$ cat config.mk
export PLATFORM = asap7
export DESIGN_NAME = pc_sequencer
export DESIGN_NICKNAME = d
export VERILOG_FILES = /design/src/rtl/mips_pkg.sv /design/src/rtl/next_pc_sel.sv /design/src/rtl/pc_sequencer.sv
export SDC_FILE = /design/constraint.sdc
export NUM_CORES = 1
export LEC_CHECK = 0
export ABC_AREA = 1
export BUFFER_PORTS_ARGS = -buffer_cell BUFx2_ASAP7_75t_R
export CAP_MARGIN = 20
export CORE_ASPECT_RATIO = 1.5
export CORE_MARGIN = 1.2
export CORE_UTILIZATION = 55
export CORNER = BC
export CTS_CLUSTER_SIZE = 10
export DETAILED_ROUTE_END_ITERATION = 12
export PLACE_DENSITY = 0.81
export SKIP_LAST_GASP = 1
export SYNTH_ARGS = -nofsm -noshare
export SYNTH_HDL_FRONTEND = slang
export SYNTH_SLANG_ARGS = --single-unit
$ cat constraint.sdc
# times in ps, capacitances in fF
create_clock -name clk -period 372 [get_ports clk]
set_input_delay 93 -clock clk [delete_from_list [all_inputs] [get_ports clk]]
set_output_delay 93 -clock clk [all_outputs]
set_load 5 [all_outputs]
$ cat src/rtl/mips_pkg.sv
// mips_pkg: shared definitions for the PC sequencing logic.
//   - pc_state_e : sequencer state encodings (RUN / EXC_BUB / HALT)
//   - DEF_RESET_PC, DEF_EXC_VECTOR : default reset and exception addresses
//   - br_taken() : conditional branch resolution
package mips_pkg;

    typedef enum logic [1:0] {
        ST_RUN     = 2'd0,
        ST_EXC_BUB = 2'd1,
        ST_HALT    = 2'd2
    } pc_state_e;

    localparam logic [31:0] DEF_RESET_PC   = 32'h0000_0000;
    localparam logic [31:0] DEF_EXC_VECTOR = 32'h0000_0800;

    // BEQ takes on equal, BNE takes on not-equal.
    function automatic logic br_taken(input logic branch,
                                      input logic bne_or_beq,
                                      input logic equal);
        return branch & (equal ^ bne_or_beq);
    endfunction

endpackage

$ cat src/rtl/next_pc_sel.sv
// next_pc_sel: combinational next-fetch-address priority mux.
// Priority: ERET > JR > J > taken branch > PC+4.
// Ports:
//   pc_i          current PC
//   branch_i, bne_or_beq_i, equal_i  branch decode / compare result
//   jump_i, is_jr_i, is_eret_i       redirect kinds
//   jump_index_i  instr[25:0]
//   br_offset_i   sign-extended word offset
//   jr_target_i   register target
//   cp0_epc_i     ERET return address
//   target_o      selected next PC
//   misaligned_o  target_o[1:0] != 0
module next_pc_sel
    import mips_pkg::*;
(
    input  logic [31:0] pc_i,
    input  logic        branch_i,
    input  logic        bne_or_beq_i,
    input  logic        equal_i,
    input  logic        jump_i,
    input  logic        is_jr_i,
    input  logic        is_eret_i,
    input  logic [25:0] jump_index_i,
    input  logic [31:0] br_offset_i,
    input  logic [31:0] jr_target_i,
    input  logic [31:0] cp0_epc_i,
    output logic [31:0] target_o,
    output logic        misaligned_o
);

    logic [31:0] pc4;
    logic [31:0] br_tgt;
    logic [31:0] j_tgt;

    assign pc4    = pc_i + 32'd4;
    assign br_tgt = pc4 + {br_offset_i[29:0], 2'b00};
    // J stays inside the 256 MB region of the delay-slot-free successor.
    assign j_tgt  = {pc4[31:28], jump_index_i, 2'b00};

    always_comb begin
        target_o = pc4;
        if (is_eret_i)
            target_o = cp0_epc_i;
        else if (is_jr_i)
            target_o = jr_target_i;
        else if (jump_i)
            target_o = j_tgt;
        else if (br_taken(branch_i, bne_or_beq_i, equal_i))
            target_o = br_tgt;
    end

    assign misaligned_o = |target_o[1:0];

endmodule

$ cat src/rtl/pc_sequencer.sv
// pc_sequencer: owns the MIPS program counter and the fetch sequencing FSM.
// States RUN / EXC_BUB (one bubble on exception entry) / HALT.
// Ports:
//   clk, reset            clock, synchronous active-high reset
//   stall, fetch_ready    hold conditions
//   branch, bne_or_beq, equal, jump, is_jr, is_eret  redirect decode
//   has_exp               exception from current instruction
//   halt_req, resume      enter / leave HALT
//   jump_index, br_offset, jr_target, cp0_epc  target sources
//   pc, pc_valid          fetch address and its validity
//   exc_pc, exc_take      EPC value and its one-cycle capture strobe
//   retired               advanced-instruction counter
//   addr_exc              misaligned-target exception pulse
// Build option: PC_SEQ_ALIGN_CHECK_EN turns misaligned targets into
// exceptions; without it targets are used verbatim and addr_exc is 0.
module pc_sequencer
    import mips_pkg::*;
#(
    parameter logic [31:0] RESET_PC   = DEF_RESET_PC,
    parameter logic [31:0] EXC_VECTOR = DEF_EXC_VECTOR
) (
    input  logic        clk,
    input  logic        reset,
    input  logic        stall,
    input  logic        fetch_ready,
    input  logic        branch,
    input  logic        bne_or_beq,
    input  logic        equal,
    input  logic        jump,
    input  logic        is_jr,
    input  logic        is_eret,
    input  logic        has_exp,
    input  logic        halt_req,
    input  logic        resume,
    input  logic [25:0] jump_index,
    input  logic [31:0] br_offset,
    input  logic [31:0] jr_target,
    input  logic [31:0] cp0_epc,
    output logic [31:0] pc,
    output logic        pc_valid,
    output logic [31:0] exc_pc,
    output logic        exc_take,
    output logic [31:0] retired,
    output logic        addr_exc
);

    pc_state_e   state_q, state_d;
    logic [31:0] pc_q, pc_d;
    logic        pc_valid_q, pc_valid_d;
    logic [31:0] exc_pc_q, exc_pc_d;
    logic        exc_take_q, exc_take_d;
    logic [31:0] retired_q, retired_d;
    logic        addr_exc_q, addr_exc_d;

    logic [31:0] target;
    logic        misaligned;
    logic        adv;

    next_pc_sel u_sel (
        .pc_i         (pc_q),
        .branch_i     (branch),
        .bne_or_beq_i (bne_or_beq),
        .equal_i      (equal),
        .jump_i       (jump),
        .is_jr_i      (is_jr),
        .is_eret_i    (is_eret),
        .jump_index_i (jump_index),
        .br_offset_i  (br_offset),
        .jr_target_i  (jr_target),
        .cp0_epc_i    (cp0_epc),
        .target_o     (target),
        .misaligned_o (misaligned)
    );

    assign adv = (state_q == ST_RUN) & pc_valid_q & fetch_ready & ~stall;

    always_comb begin
        state_d    = state_q;
        pc_d       = pc_q;
        pc_valid_d = pc_valid_q;
        exc_pc_d   = exc_pc_q;
        exc_take_d = 1'b0;
        retired_d  = retired_q;
        addr_exc_d = 1'b0;
        case (state_q)
            ST_RUN: begin
                // has_exp wins over stall, fetch_ready and halt_req.
                if (has_exp) begin
                    pc_d       = EXC_VECTOR;
                    exc_pc_d   = pc_q;
                    exc_take_d = 1'b1;
                    pc_valid_d = 1'b0;
                    state_d    = ST_EXC_BUB;
                end else if (adv) begin
`ifdef PC_SEQ_ALIGN_CHECK_EN
                    if (misaligned) begin
                        pc_d       = EXC_VECTOR;
                        exc_pc_d   = target;
                        exc_take_d = 1'b1;
                        addr_exc_d = 1'b1;
                        pc_valid_d = 1'b0;
                        state_d    = ST_EXC_BUB;
                    end else
`endif
                    begin
                        pc_d      = target;
                        retired_d = retired_q + 32'd1;
                        if (halt_req) begin
                            pc_valid_d = 1'b0;
                            state_d    = ST_HALT;
                        end
                    end
                end
            end
            ST_EXC_BUB: begin
                pc_valid_d = 1'b1;
                state_d    = ST_RUN;
            end
            ST_HALT: begin
                if (resume) begin
                    pc_valid_d = 1'b1;
                    state_d    = ST_RUN;
                end
            end
            default: begin
                state_d    = ST_RUN;
                pc_valid_d = 1'b1;
            end
        endcase
    end

`ifndef PC_SEQ_ALIGN_CHECK_EN
    // Misalignment is only consumed by alignment-check builds.
    logic sel_unused;
    assign sel_unused = misaligned;
`endif

    always_ff @(posedge clk) begin
        if (reset) begin
            state_q    <= ST_RUN;
            pc_q       <= RESET_PC;
            pc_valid_q <= 1'b1;
            exc_pc_q   <= 32'd0;
            exc_take_q <= 1'b0;
            retired_q  <= 32'd0;
            addr_exc_q <= 1'b0;
        end else begin
            state_q    <= state_d;
            pc_q       <= pc_d;
            pc_valid_q <= pc_valid_d;
            exc_pc_q   <= exc_pc_d;
            exc_take_q <= exc_take_d;
            retired_q  <= retired_d;
            addr_exc_q <= addr_exc_d;
        end
    end

    assign pc       = pc_q;
    assign pc_valid = pc_valid_q;
    assign exc_pc   = exc_pc_q;
    assign exc_take = exc_take_q;
    assign retired  = retired_q;
    assign addr_exc = addr_exc_q;

endmodule

=== Yosys cells after proc, flatten, opt, wreduce, memory -nomap -nowiden ===
Index checks and enable logic that the tools add are counted.

* Flip-flop bits (word level): 100
* Latch bits: 0
* Memory bits (writable): 0
* Bits in read-only memories: 0
* Input port bits: 135
* Logic and storage cells: 45
* Memories: 0

* $add $sub $neg: 3
* $mul: 0
* Divide/modulo/power cells: 0
* Magnitude comparators: 0
* Eq/ne operators: 4
* Shifts and indexed selects: 0
* Muxes and demuxes: 17
* Bitwise logic cells: 8
* Reductions and logical operators: 7

{| class="wikitable"
|+ Operators by type and width
! kind !! count
|-
| two-way mux 32 bit || 6
|-
| adder 32 x 1 -> 32 bit, second input constant || 1
|-
| adder 32 x 3 -> 32 bit, second input constant || 1
|-
| adder 32 bit || 1
|-
| two-way mux 2 bit || 4
|-
| != test 3 bit, second input constant || 2
|-
| AND reduction 3 bit || 2
|-
| two-way mux 1 bit || 5
|-
| AND 1 bit || 4
|-
| case mux 2 bit (2 select lines) || 1
|-
| AND reduction 2 bit || 2
|-
| inverter 1 bit || 3
|-
| == test 2 bit, second input constant || 1
|-
| zero test 2 bit || 1
|-
| != test 2 bit, second input constant || 1
|-
| case mux 1 bit (2 select lines) || 1
|-
| nonzero test 2 bit || 1
|-
| OR reduction 2 bit || 1
|-
| bitwise XOR 1 bit || 1
|}

=== Longest topological paths before layout ===
Gate-level depths: netlist (run 1).

* Word-level depth: 8
* Gate-level depth with buffers: 20

=== Hierarchy ===
From an unflattened synthesis (run 1), not the netlist that was laid out.

* Cell total of the unflattened synthesis: 1,460
* Area total of the unflattened synthesis: 162.144 um^2

{| class="wikitable"
|+ By module, submodules not included
! module !! instances !! cells each !! area an instance (um^2) !! seq. area each (um^2)
|-
| next_pc_sel || 1 || 847 || 86.999 || 0.000
|-
| pc_sequencer || 1 || 613 || 75.145 || 29.160
|}

=== Least setup slack after synthesis (run 1) ===
OpenSTA, ideal clock, no wires.

* Path kind: reg-to-reg
* From: register pc_q[2], in the netlist pc[2]
* To: register pc_q[18], in the netlist pc[18]
* Library setup time: 15.1 ps
* Arrival: 331.2 ps
* Data required time: 356.9 ps
* Slack: 25.7 ps
* Cell stages (with the launch flop): 17
* Period minus slack after synthesis: 346.3 ps
* Cell sequence: DFFHQNx1 > NOR2x2 > NAND2x2 > NOR2x2 > NAND2x2 > INVx1 > NOR2x2 > XNOR2x2 > INVx1 > NAND2x1 > OAI21x1 > NOR2x1 > AOI21x1 > XOR2x2 > AOI21x1 > OA21x2 > OA21x2

* Cells in the longest elaborated chain, start to end: 8

{| class="wikitable"
|+ Ends and longest elaborated chain
! element !! line !! text
|-
| start: declaration || pc_sequencer.sv:48 || <nowiki>logic [31:0] pc_q, pc_d;</nowiki>
|-
| start signal: assignment || pc_sequencer.sv:149 || <nowiki>pc_q <= pc_d;</nowiki>
|-
| adder 32 x 3 -> 32 bit (*) || next_pc_sel.sv:35 || <nowiki>assign pc4 = pc_i + 32'd4;</nowiki>
|-
| adder 32 bit || next_pc_sel.sv:36 || <nowiki>assign br_tgt = pc4 + {br_offset_i[29:0], 2'b00};</nowiki>
|-
| two-way mux 32 bit (*) || next_pc_sel.sv:48 || <nowiki>else if (br_taken(branch_i, bne_or_beq_i, equal_i))</nowiki>
|-
| two-way mux 32 bit (*) || next_pc_sel.sv:46 || <nowiki>else if (jump_i)</nowiki>
|-
| two-way mux 32 bit (*) || next_pc_sel.sv:44 || <nowiki>else if (is_jr_i)</nowiki>
|-
| two-way mux 32 bit (*) || next_pc_sel.sv:42 || <nowiki>if (is_eret_i)</nowiki>
|-
| two-way mux 32 bit (*) || pc_sequencer.sv:94 || <nowiki>end else if (adv) begin</nowiki>
|-
| two-way mux 32 bit (*) || pc_sequencer.sv:88 || <nowiki>if (has_exp) begin</nowiki>
|}

Every way passes the cells marked *; elsewhere a longest branch is shown, timed or not. The select of a mux whose other input is x is not followed.
A chain may end at the register's enable or synchronous reset.

=== Worst setup path after layout (run 1) ===
* From: register pc_q[7], in the netlist pc[7]
* To: register pc_q[25], in the netlist pc[25]

The elaborated chain is that of the path after synthesis.

==> results.cfg, run 1 <==
[status]
status = complete, no violations

[setup_path]
cp.arrival_ps = 402
endpoint_kind = register
crit_start = pc[7]
cpPeakStageDelay_ps = 55
cp_cell_sequence = NOR2x1 -> NAND2x1 -> NOR2x2 -> NAND2x2 -> BUFx6f -> INVx1 -> NOR3x1 -> NOR2x1 -> NOR2x1 -> NAND2x1 -> NOR3x1 -> OAI21x1 -> NAND2x1 -> AOI21x1 -> AOI21x1 -> OAI21x1 -> NAND2x1 -> AOI21x1
r2r-end = pc[25]
reg2reg_depth = 18
path_buf_inv = 2
cp.depth = 18
crit_top_cell = NAND2x1
reg2reg_setup_slack_ps = 6
required_ps = 408
endpoint = pc[25]
crit_type = reg2reg
critPathMaxFanout = 5
critPathTopFamily = simple AND/OR/NAND/NOR gates
cp_slowest_cell = DFFHQNx1
reg2reg_from = pc[7]
startpoint_type = register

[floorplanning]
rows = 73
die_x_microns = 15.71
die_area_sq_um = 351.2
die_height_microns = 22.36
ioPinCount = 234
start_util_pct = 56.02
core_sq_um = 260.8

[logic_synthesis]
synthArstFlopShare_pct = 0
synth.distinct_cells = 42
yosys_warnings = 1
synth_flop_cell = DFFHQNx1
syn-cell-area_sq_um = 146.1
synth-seq-cells = 100
seq_area_frac_synth_pct = 19.96
syn_inst = 1309
syn-num-nets = 1446
avgSynthCellArea_sq_um = 0.1116

[sta]
setup_violations = 0
skew_ps = 4.036
layout_min_cycle_time_ps = 365.9
slew_headroom_pct = 58.84
min_period_over_period_pct = 98.36
fin_ws_ps = 6.104
hold_viol_final = 0
fmax_ghz = 2.733
rsz0062_at_grt = yes
worst_pin_slew_ps = 131.7
slew_viol_final = 0

[route]
num_vias = 12050
postRouteAntennaNets = 0
firstDrtPassIters = 6
via_per_inst = 7.187
wl_per_cell_microns = 2.312
drc = 0
routed_wl_microns = 3878
drt_iter0_drc = 191

[global_routing]
track_usage_pct = 13.09
gr-total-overflow = 0
grt_pass1_wl_microns = 5842
grt_max_degree = 60
grt_pass1_vias = 11370

[power_and_ir_drop]
vdd_drop_max_uv = 2601
p_leak_nw = 106.9
powerDensity_nw_per_um2 = 6260
power_mw = 1.047

[cells_and_area]
final_core_util_pct = 64.14
drive_above_1_share_pct = 34.55
final_cell_mix = BUFx2, INVx1, NAND2x1, NOR2x1, AOI21x1
antenna_cells = 0
area_growth_pct = 14.49
final_common_cell = BUFx2
layout.cells.non_filler = 1677
fin_nets = 1663

[cts]
clockBufferDepth = 2
clk_pin_slew_ps = 21
cts_tree = done
clk_root_buffer_cell = BUFx4
cts_buffers = 9
htreeDepth = 3
clock_latency_ps = 50
cts_sinks = 100

[place]
port_buffers = 230
place_congestion = 0.6308
post-place-ws_ps = 7.013
dp_hpwl_microns = 3347
dp.cells = 1658

[run]
maxCapViolCount = 0

[hold_path]
hold_path_class = reg2reg
## worst min-delay path by stage
| stage | startpoint | end | slack [ps] | depth (start not counted) |
|---|---|---|---|---|
| floorplan | retired[16] | retired[16] | 35 | 1 |
| global placement | retired[16] | retired[16] | 36 | 1 |
| detailed placement | retired[16] | retired[16] | 36 | 1 |
| CTS | retired[16] | retired[16] | 36 | 1 |
| global route | retired[16] | retired[16] | 39 | 1 |
| finish | retired[16] | retired[16] | 37 | 1 |
## cells in the mapped netlist, types with 3 or more instances
cell,n,share of area (%)
INVx1,219,6.6
NAND2x1,179,11
NOR2x1,126,7.5
AOI21x1,105,8.4
DFFHQNx1,100,20
OAI21x1,97,7.7
AO21x1,61,3.7
OA21x2,51,3.6
OA211x2,47,3.8
BUFx2,46,2.3
AND2x2,37,2.2
XOR2x2,35,3.8
NAND3x1,31,3.4
AND3x1,30,1.8
NAND2x2,20,2.0
NOR2x2,20,2.0
OA221x2,14,2.2
NOR3x1,12,1.3
AO221x1,9,0.90
AND4x1,8,0.56
MAJx2,8,0.72
OR4x1,6,0.42
INVx2,5,0.20
OAI22x1,5,0.50
AND5x1,4,0.32
AO22x1,3,0.27
BUFx6f,3,0.30
NAND3x2,3,0.60
XNOR2x2,3,0.33
## layer usage
layer  track usage (%)  routed length (microns)  vias to the layer above
M6                   0                        0                        0
M2               25.75                     1205                     6438
M4               2.298                      377                      183
M5               4.634                      215                        0
M7                   0                        0                        -
M1                   -                        -                     4697
M3               30.01                     2079                      734
## power by group
group	internal, mW	leakage (nW)	switching [mW]
combinational	0.144	89.0	0.217
clock	0.117	1.45	0.131
sequential	0.426	16.4	0.0109
## metrics by stage
step	setup TNS (ps)	cell area [sq um]	hold slack (ps)
3_5_place_dp	0	165.1	36.32
3_3_place_gp	0	165.1	35.83
2_1_floorplan	0	146.1	35.12
5_1_grt	-3.821	167.3	38.63
6_report	0	167.3	36.72
4_1_cts	0	166.9	36.43
## kinds of logic (layout without fill, tap and decap cells)
| kind of cell | after synthesis | after routing | share of synthesized area [%] |
|---|---|---|---|
| compound gates | 396 | 396 | 31.44 |
| xor+xnor | 40 | 40 | 4.411 |
| simple gates | 480 | 480 | 33.12 |
| buf+inv | 282 | 504 | 10.04 |
| other cells | 1 | 1 | 0.02994 |
| fa+ha+maj | 10 | 10 | 0.9980 |
| flops | 100 | 100 | 19.96 |
## repair_timing
item	CTS	global route
endpoints found under the setup margin	0	5
hold buffers	0	0
setup buffers	0	3
resized for setup	0	2
## final cells by class
type / count / area, sq um
well taps: 146 / 4.257
tie cells: 1 / 0.04374
multi-input cells: 926 / 102.2
inverters: 226 / 10.02
repair buffers: 262 / 19.68
flip-flops and latches: 100 / 29.19
fillers: 1497 / 93.50
clock buffers: 16 / 1.837
## registers in the layout (all words and copies together) (netlist names)
signal and flops:
retired 32, state_q 2, pc 32, pc_valid 1
exc_pc 32, exc_take 1
Note: power is estimated with default switching activity, not from simulation.
==> run 2: changes to the inputs <==
--- a/config.mk
+++ b/config.mk
@@ -15,7 +15,10 @@
 export CTS_CLUSTER_SIZE = 10
 export DETAILED_ROUTE_END_ITERATION = 12
-export PLACE_DENSITY = 0.81
+export PLACE_DENSITY = 0.8
+export SETUP_SLACK_MARGIN = 10.0
 export SKIP_LAST_GASP = 1
 export SYNTH_ARGS = -nofsm -noshare
 export SYNTH_HDL_FRONTEND = slang
+export SYNTH_HIERARCHICAL = 1
+export SYNTH_MINIMUM_KEEP_SIZE = 0
 export SYNTH_SLANG_ARGS = --single-unit
==> constraint.sdc (replaced) <==
# times in ps, capacitances in fF
create_clock -name clk -period 372 [get_ports clk]
set_input_delay 93 -clock clk [delete_from_list [all_inputs] [get_ports clk]]
set_output_delay 93 -clock clk [all_outputs]
set_load 0.5 [all_outputs]
==> results.cfg, run 2 <==
[cells_and_area]
register_area_sq_um = 29.16
final_core_util_pct = 67.85
fin_nets = 1920
drive_above_1_share_pct = 41.33
antenna_cells = 0
fillers = 1566
area_growth_pct = 21.27
final_cell_mix = BUFx2, INVx1, NAND2x1, NOR2x1, BUFx3
layout.cells.non_filler = 1942
final_common_cell = BUFx2
multiInputGateArea_sq_um = 118.0

[global_routing]
track_usage_pct = 13.26
gr-total-overflow = 0
grt_max_degree = 42
grt_pass1_vias = 12810
grt_pass1_wl_microns = 6466

[logic_synthesis]
avgSynthCellArea_sq_um = 0.1111
yosys_warnings = 33
syn_inst = 1459
syn-cell-area_sq_um = 162.1
syn-num-nets = 1596

[sta]
slew_viol_final = 0
whs_ps = 44.19
worst_pin_slew_ps = 148.6
hold_viol_final = 0
fmax_ghz = 2.709
min_period_over_period_pct = 99.23
setup_tns_ps = 0
skew_ps = 3.965
rsz0062_at_grt = yes
slew_headroom_pct = 53.57
fin_ws_ps = 2.865
layout_min_cycle_time_ps = 369.1
setup_violations = 0

[cts]
clock_latency_ps = 52
htreeDepth = 3
clk_root_buffer_cell = BUFx4
cts_sinks = 100
cts_buffers = 9
clk_pin_slew_ps = 23
cts_tree = done
clockBufferDepth = 2

[power_and_ir_drop]
p_leak_nw = 131.3
vdd_drop_max_uv = 2908
powerDensity_nw_per_um2 = 5658

[setup_path]
required_ps = 417
cp.arrival_ps = 414
crit_type = reg2reg
startpoint_type = register
critPathMaxFanout = 6
reg2reg_setup_slack_ps = 3
endpoint_kind = register

[route]
firstDrtPassIters = 6
routed_wl_microns = 4281
drt_iter0_drc = 218
postRouteAntennaNets = 0
num_vias = 13460
via_per_inst = 6.928
wl_per_cell_microns = 2.204
drc = 0

[floorplanning]
die_height_microns = 23.42
rows = 77
core_sq_um = 289.6
die_x_microns = 16.42
start_util_pct = 55.95
die_area_sq_um = 384.5
ioPinCount = 234

[place]
place_congestion = 0.6393
dp.cells = 1878
post-place-ws_ps = -18.91
port_buffers = 230
dp_hpwl_microns = 3654

[hold_path]
hold_path_class = reg2reg

[run]
maxCapViolCount = 0

[status]
status = complete, no violations
==> run 2: final cells by class <==
type | instances | area share, %
multi-input cells | 1041 | 60.02
clock buffers | 13 | 1.068
tie cells | 1 | 0.02226
clock inverters | 3 | 0.2819
well taps | 154 | 2.285
repair buffers | 376 | 15.59
inverters | 254 | 5.891
flip-flops and latches | 100 | 14.84
==> run 2: what timing repair did <==
| action | in CTS | in global routing |
|---|---|---|
| resized for setup | 15 | 29 |
| setup buffers | 16 | 32 |
| endpoints found under the setup margin | 11 | 18 |
| cloned | 0 | 0 |
| pin swaps | 33 | 66 |
| hold buffers | 0 | 0 |
==> run 2: power breakdown <==
group          internal [mW]  switching, mW  total, mW
clock                  0.159          0.153      0.312
sequential             0.425        0.00716      0.432
combinational          0.170          0.198      0.368
total                  0.753          0.359       1.11
==> run 2: layer usage <==
layer	global-route usage, %	up-vias	wire length (microns)	share of wire [%]
M7	0	-	0	0
M6	0	0	0	0
M5	5.154	0	244	5.7
M4	2.878	195	427	10
M3	30.30	857	2312	54
M2	25.29	7110	1296	30
M1	-	5293	-	-
==> run 2: path summary, 6_finish.rpt <==
check / start / end / cells after the start
max: pc[2] / pc[31] / 21
min: retired[9] / retired[9] / 1
max reg2reg: pc[2] / pc[31] / 21
min reg2reg: retired[9] / retired[9] / 1
==> run 2: critical path, stage by stage (launching register included) <==
cell,delay (ps)
DFFHQNx1,45
INVx2,14
NAND2x2,24
NOR2x2,20
NAND2x2,20
NOR2x2,14
BUFx6f,16
NAND3x2,11
NAND3x1,12
NAND2x1,22
NOR2x2,18
NAND2x1,16
NOR2x1,17
INVx1,11
NOR2x1,12
OAI21x1,13
NAND3x1,9
NAND2x1,10
AOI21x1,9
OAI21x1,11
AO22x1,17
AND2x2,15
==> run 2: metrics by stage <==
stage / power [mW] / area, sq um
5_1_grt: 1.138 / 196.5
3_5_place_dp: 0.8027 / 187.2
4_1_cts: 1.102 / 192.0
6_report: 1.112 / 196.5
2_1_floorplan: 0.7055 / 162.2
3_3_place_gp: 0.7992 / 187.2
==> run 3: changes to the inputs <==
Settings changed: ABC_AREA 1 to default, PLACE_DENSITY 0.8 to 0.81.
==> results.cfg, run 3 <==
[cells_and_area]
fin_nets = 1660
final_common_cell = BUFx2
finish.instance_area_sq_um = 173.3
antenna_cells = 0
area_growth_pct = 25.71
final_core_util_pct = 70.33
drive_above_1_share_pct = 54.78
final_cell_mix = BUFx2, BUFx3, INVx1, DFFHQNx1, AND2x2
fillers = 1301

[sta]
layout_min_cycle_time_ps = 417.6
skew_ps = 3.712
worst_pin_slew_ps = 130.1
rsz0062_at_grt = yes
fmax_ghz = 2.394
min_period_over_period_pct = 112.3
slew_headroom_pct = 59.33
hold_viol_final = 0
slew_viol_final = 0
setup_violations = 22
fin_ws_ps = -45.63

[route]
routed_wl_microns = 3660
drc = 0
wl_per_cell_microns = 2.192
num_vias = 12100
m4_length_microns = 418
wl_m2_microns = 1119
drt_iter0_drc = 298
via_per_inst = 7.247
postRouteAntennaNets = 0
wl_m3_microns = 1875
firstDrtPassIters = 4

[cts]
clk_pin_slew_ps = 23
clock_latency_ps = 50
cts_buffers = 9
clk_root_buffer_cell = BUFx4
cts_sinks = 100
htreeDepth = 3
hold_buffers = 0
cts_tree = done
clockBufferDepth = 2

[setup_path]
critPathMaxFanout = 6
endpoint_kind = register
startpoint_type = register
required_ps = 421
cp.arrival_ps = 467
crit_type = reg2reg

[power_and_ir_drop]
power_mw = 1.098
p_sw_share_pct = 27.95
power_frac_comb_pct = 30.6
clkPwrFrac_pct = 30.6
power_switching_uw = 306.9
p_int_uw = 791.1
p_leak_nw = 126.3
seqPwrFrac_pct = 38.7
vdd_drop_max_uv = 2866
powerDensity_nw_per_um2 = 6337

[global_routing]
grt_pass1_vias = 11330
gr-total-overflow = 0
use_m2_pct = 25.37
use_m4_pct = 3.210
use_m3_pct = 28.22
track_usage_pct = 12.94
grt_pass1_wl_microns = 5552
busiest_layer = M3
grt_max_degree = 63

[place]
dp_hpwl_microns = 3097
post-place-ws_ps = -72.34
port_buffers = 230
dpl_cell_area_sq_um = 168.8
place_congestion = 0.6219

[status]
status = finished with violations
violations = negative setup slack

[floorplanning]
core_sq_um = 246.4
die_x_microns = 15.33
ioPinCount = 234
die_height_microns = 21.79
start_util_pct = 55.95
rows = 71
die_area_sq_um = 333.9

[logic_synthesis]
avgSynthCellArea_sq_um = 0.1186
yosys_warnings = 33
syn-cell-area_sq_um = 137.8
syn_inst = 1162
syn-num-nets = 1299

[hold_path]
hold_path_class = reg2reg

[run]
maxCapViolCount = 0
-- run 3: metal layers --
metal / share of wire (%) / up-vias
M7: 0 / -
M6: 0.082 / 0
M5: 6.7 / 4
M4: 11 / 189
M3: 51 / 888
M2: 31 / 6258
M1: - / 4764
-- run 3: power by group through the flow --
stage,Combinational [mW],Sequential (mW),Clock (mW)
6_report,0.336,0.425,0.337
5_1_grt,0.348,0.426,0.349
4_1_cts,0.332,0.425,0.338
3_5_place_dp,0.330,0.442,0
3_3_place_gp,0.327,0.442,0
2_1_floorplan,0.229,0.441,0
-- run 3: worst paths after layout --
path / slack, ps / to / cells past startpoint / from
setup / recovery: -46 / pc[30] / 16 / pc[2]
setup reg to reg: -46 / pc[30] / 16 / pc[2]
hold reg to reg: 49 / retired[31] / 2 / retired[31]
hold / removal: 49 / retired[31] / 2 / retired[31]
-- run 3: worst max-delay path: stages (launching register included) --
cell      delay (ps)
DFFHQNx1          44
INVx2             16
BUFx3             16
AND4x2            31
AND4x2            37
AND5x1            31
XOR2x2            28
XOR2x2            30
AND4x1            26
AO221x1           20
AO21x1            16
AO31x2            19
XNOR2x2           26
OR3x1             23
AO31x2            14
AO22x1            18
AND2x2            14
-- run 3: final cells by class --
cell class	instances	area (sq um)	share of cell area, %
Tap cell	142	4.141	2.390
Tie cell	1	0.04374	0.02524
Clock buffer	13	2.464	1.422
Timing Repair Buffer	427	34.55	19.94
Sequential cell	100	29.16	16.83
Clock inverter	3	0.4957	0.2861
Inverter	143	6.328	3.652
Multi-Input combinational cell	841	96.10	55.46
-- run 3: through the flow --
stage	instances	TNS, ps	hold slack [ps]
final	1670	-646.1	49.08
after global routing	1670	-793.2	51.01
after CTS	1665	-496.8	49.37
after detailed placement	1642	-1143	49.16
after floorplan	1162	-491.1	46.87
after global placement	1642	-1038	48.06
-- run 3: repair_timing --
action | in CTS | in global routing
cloned | 0 | 0
pin swaps | 16 | 22
resized for setup | 6 | 7
setup buffers | 8 | 5
endpoints found under the setup margin | 22 | 22
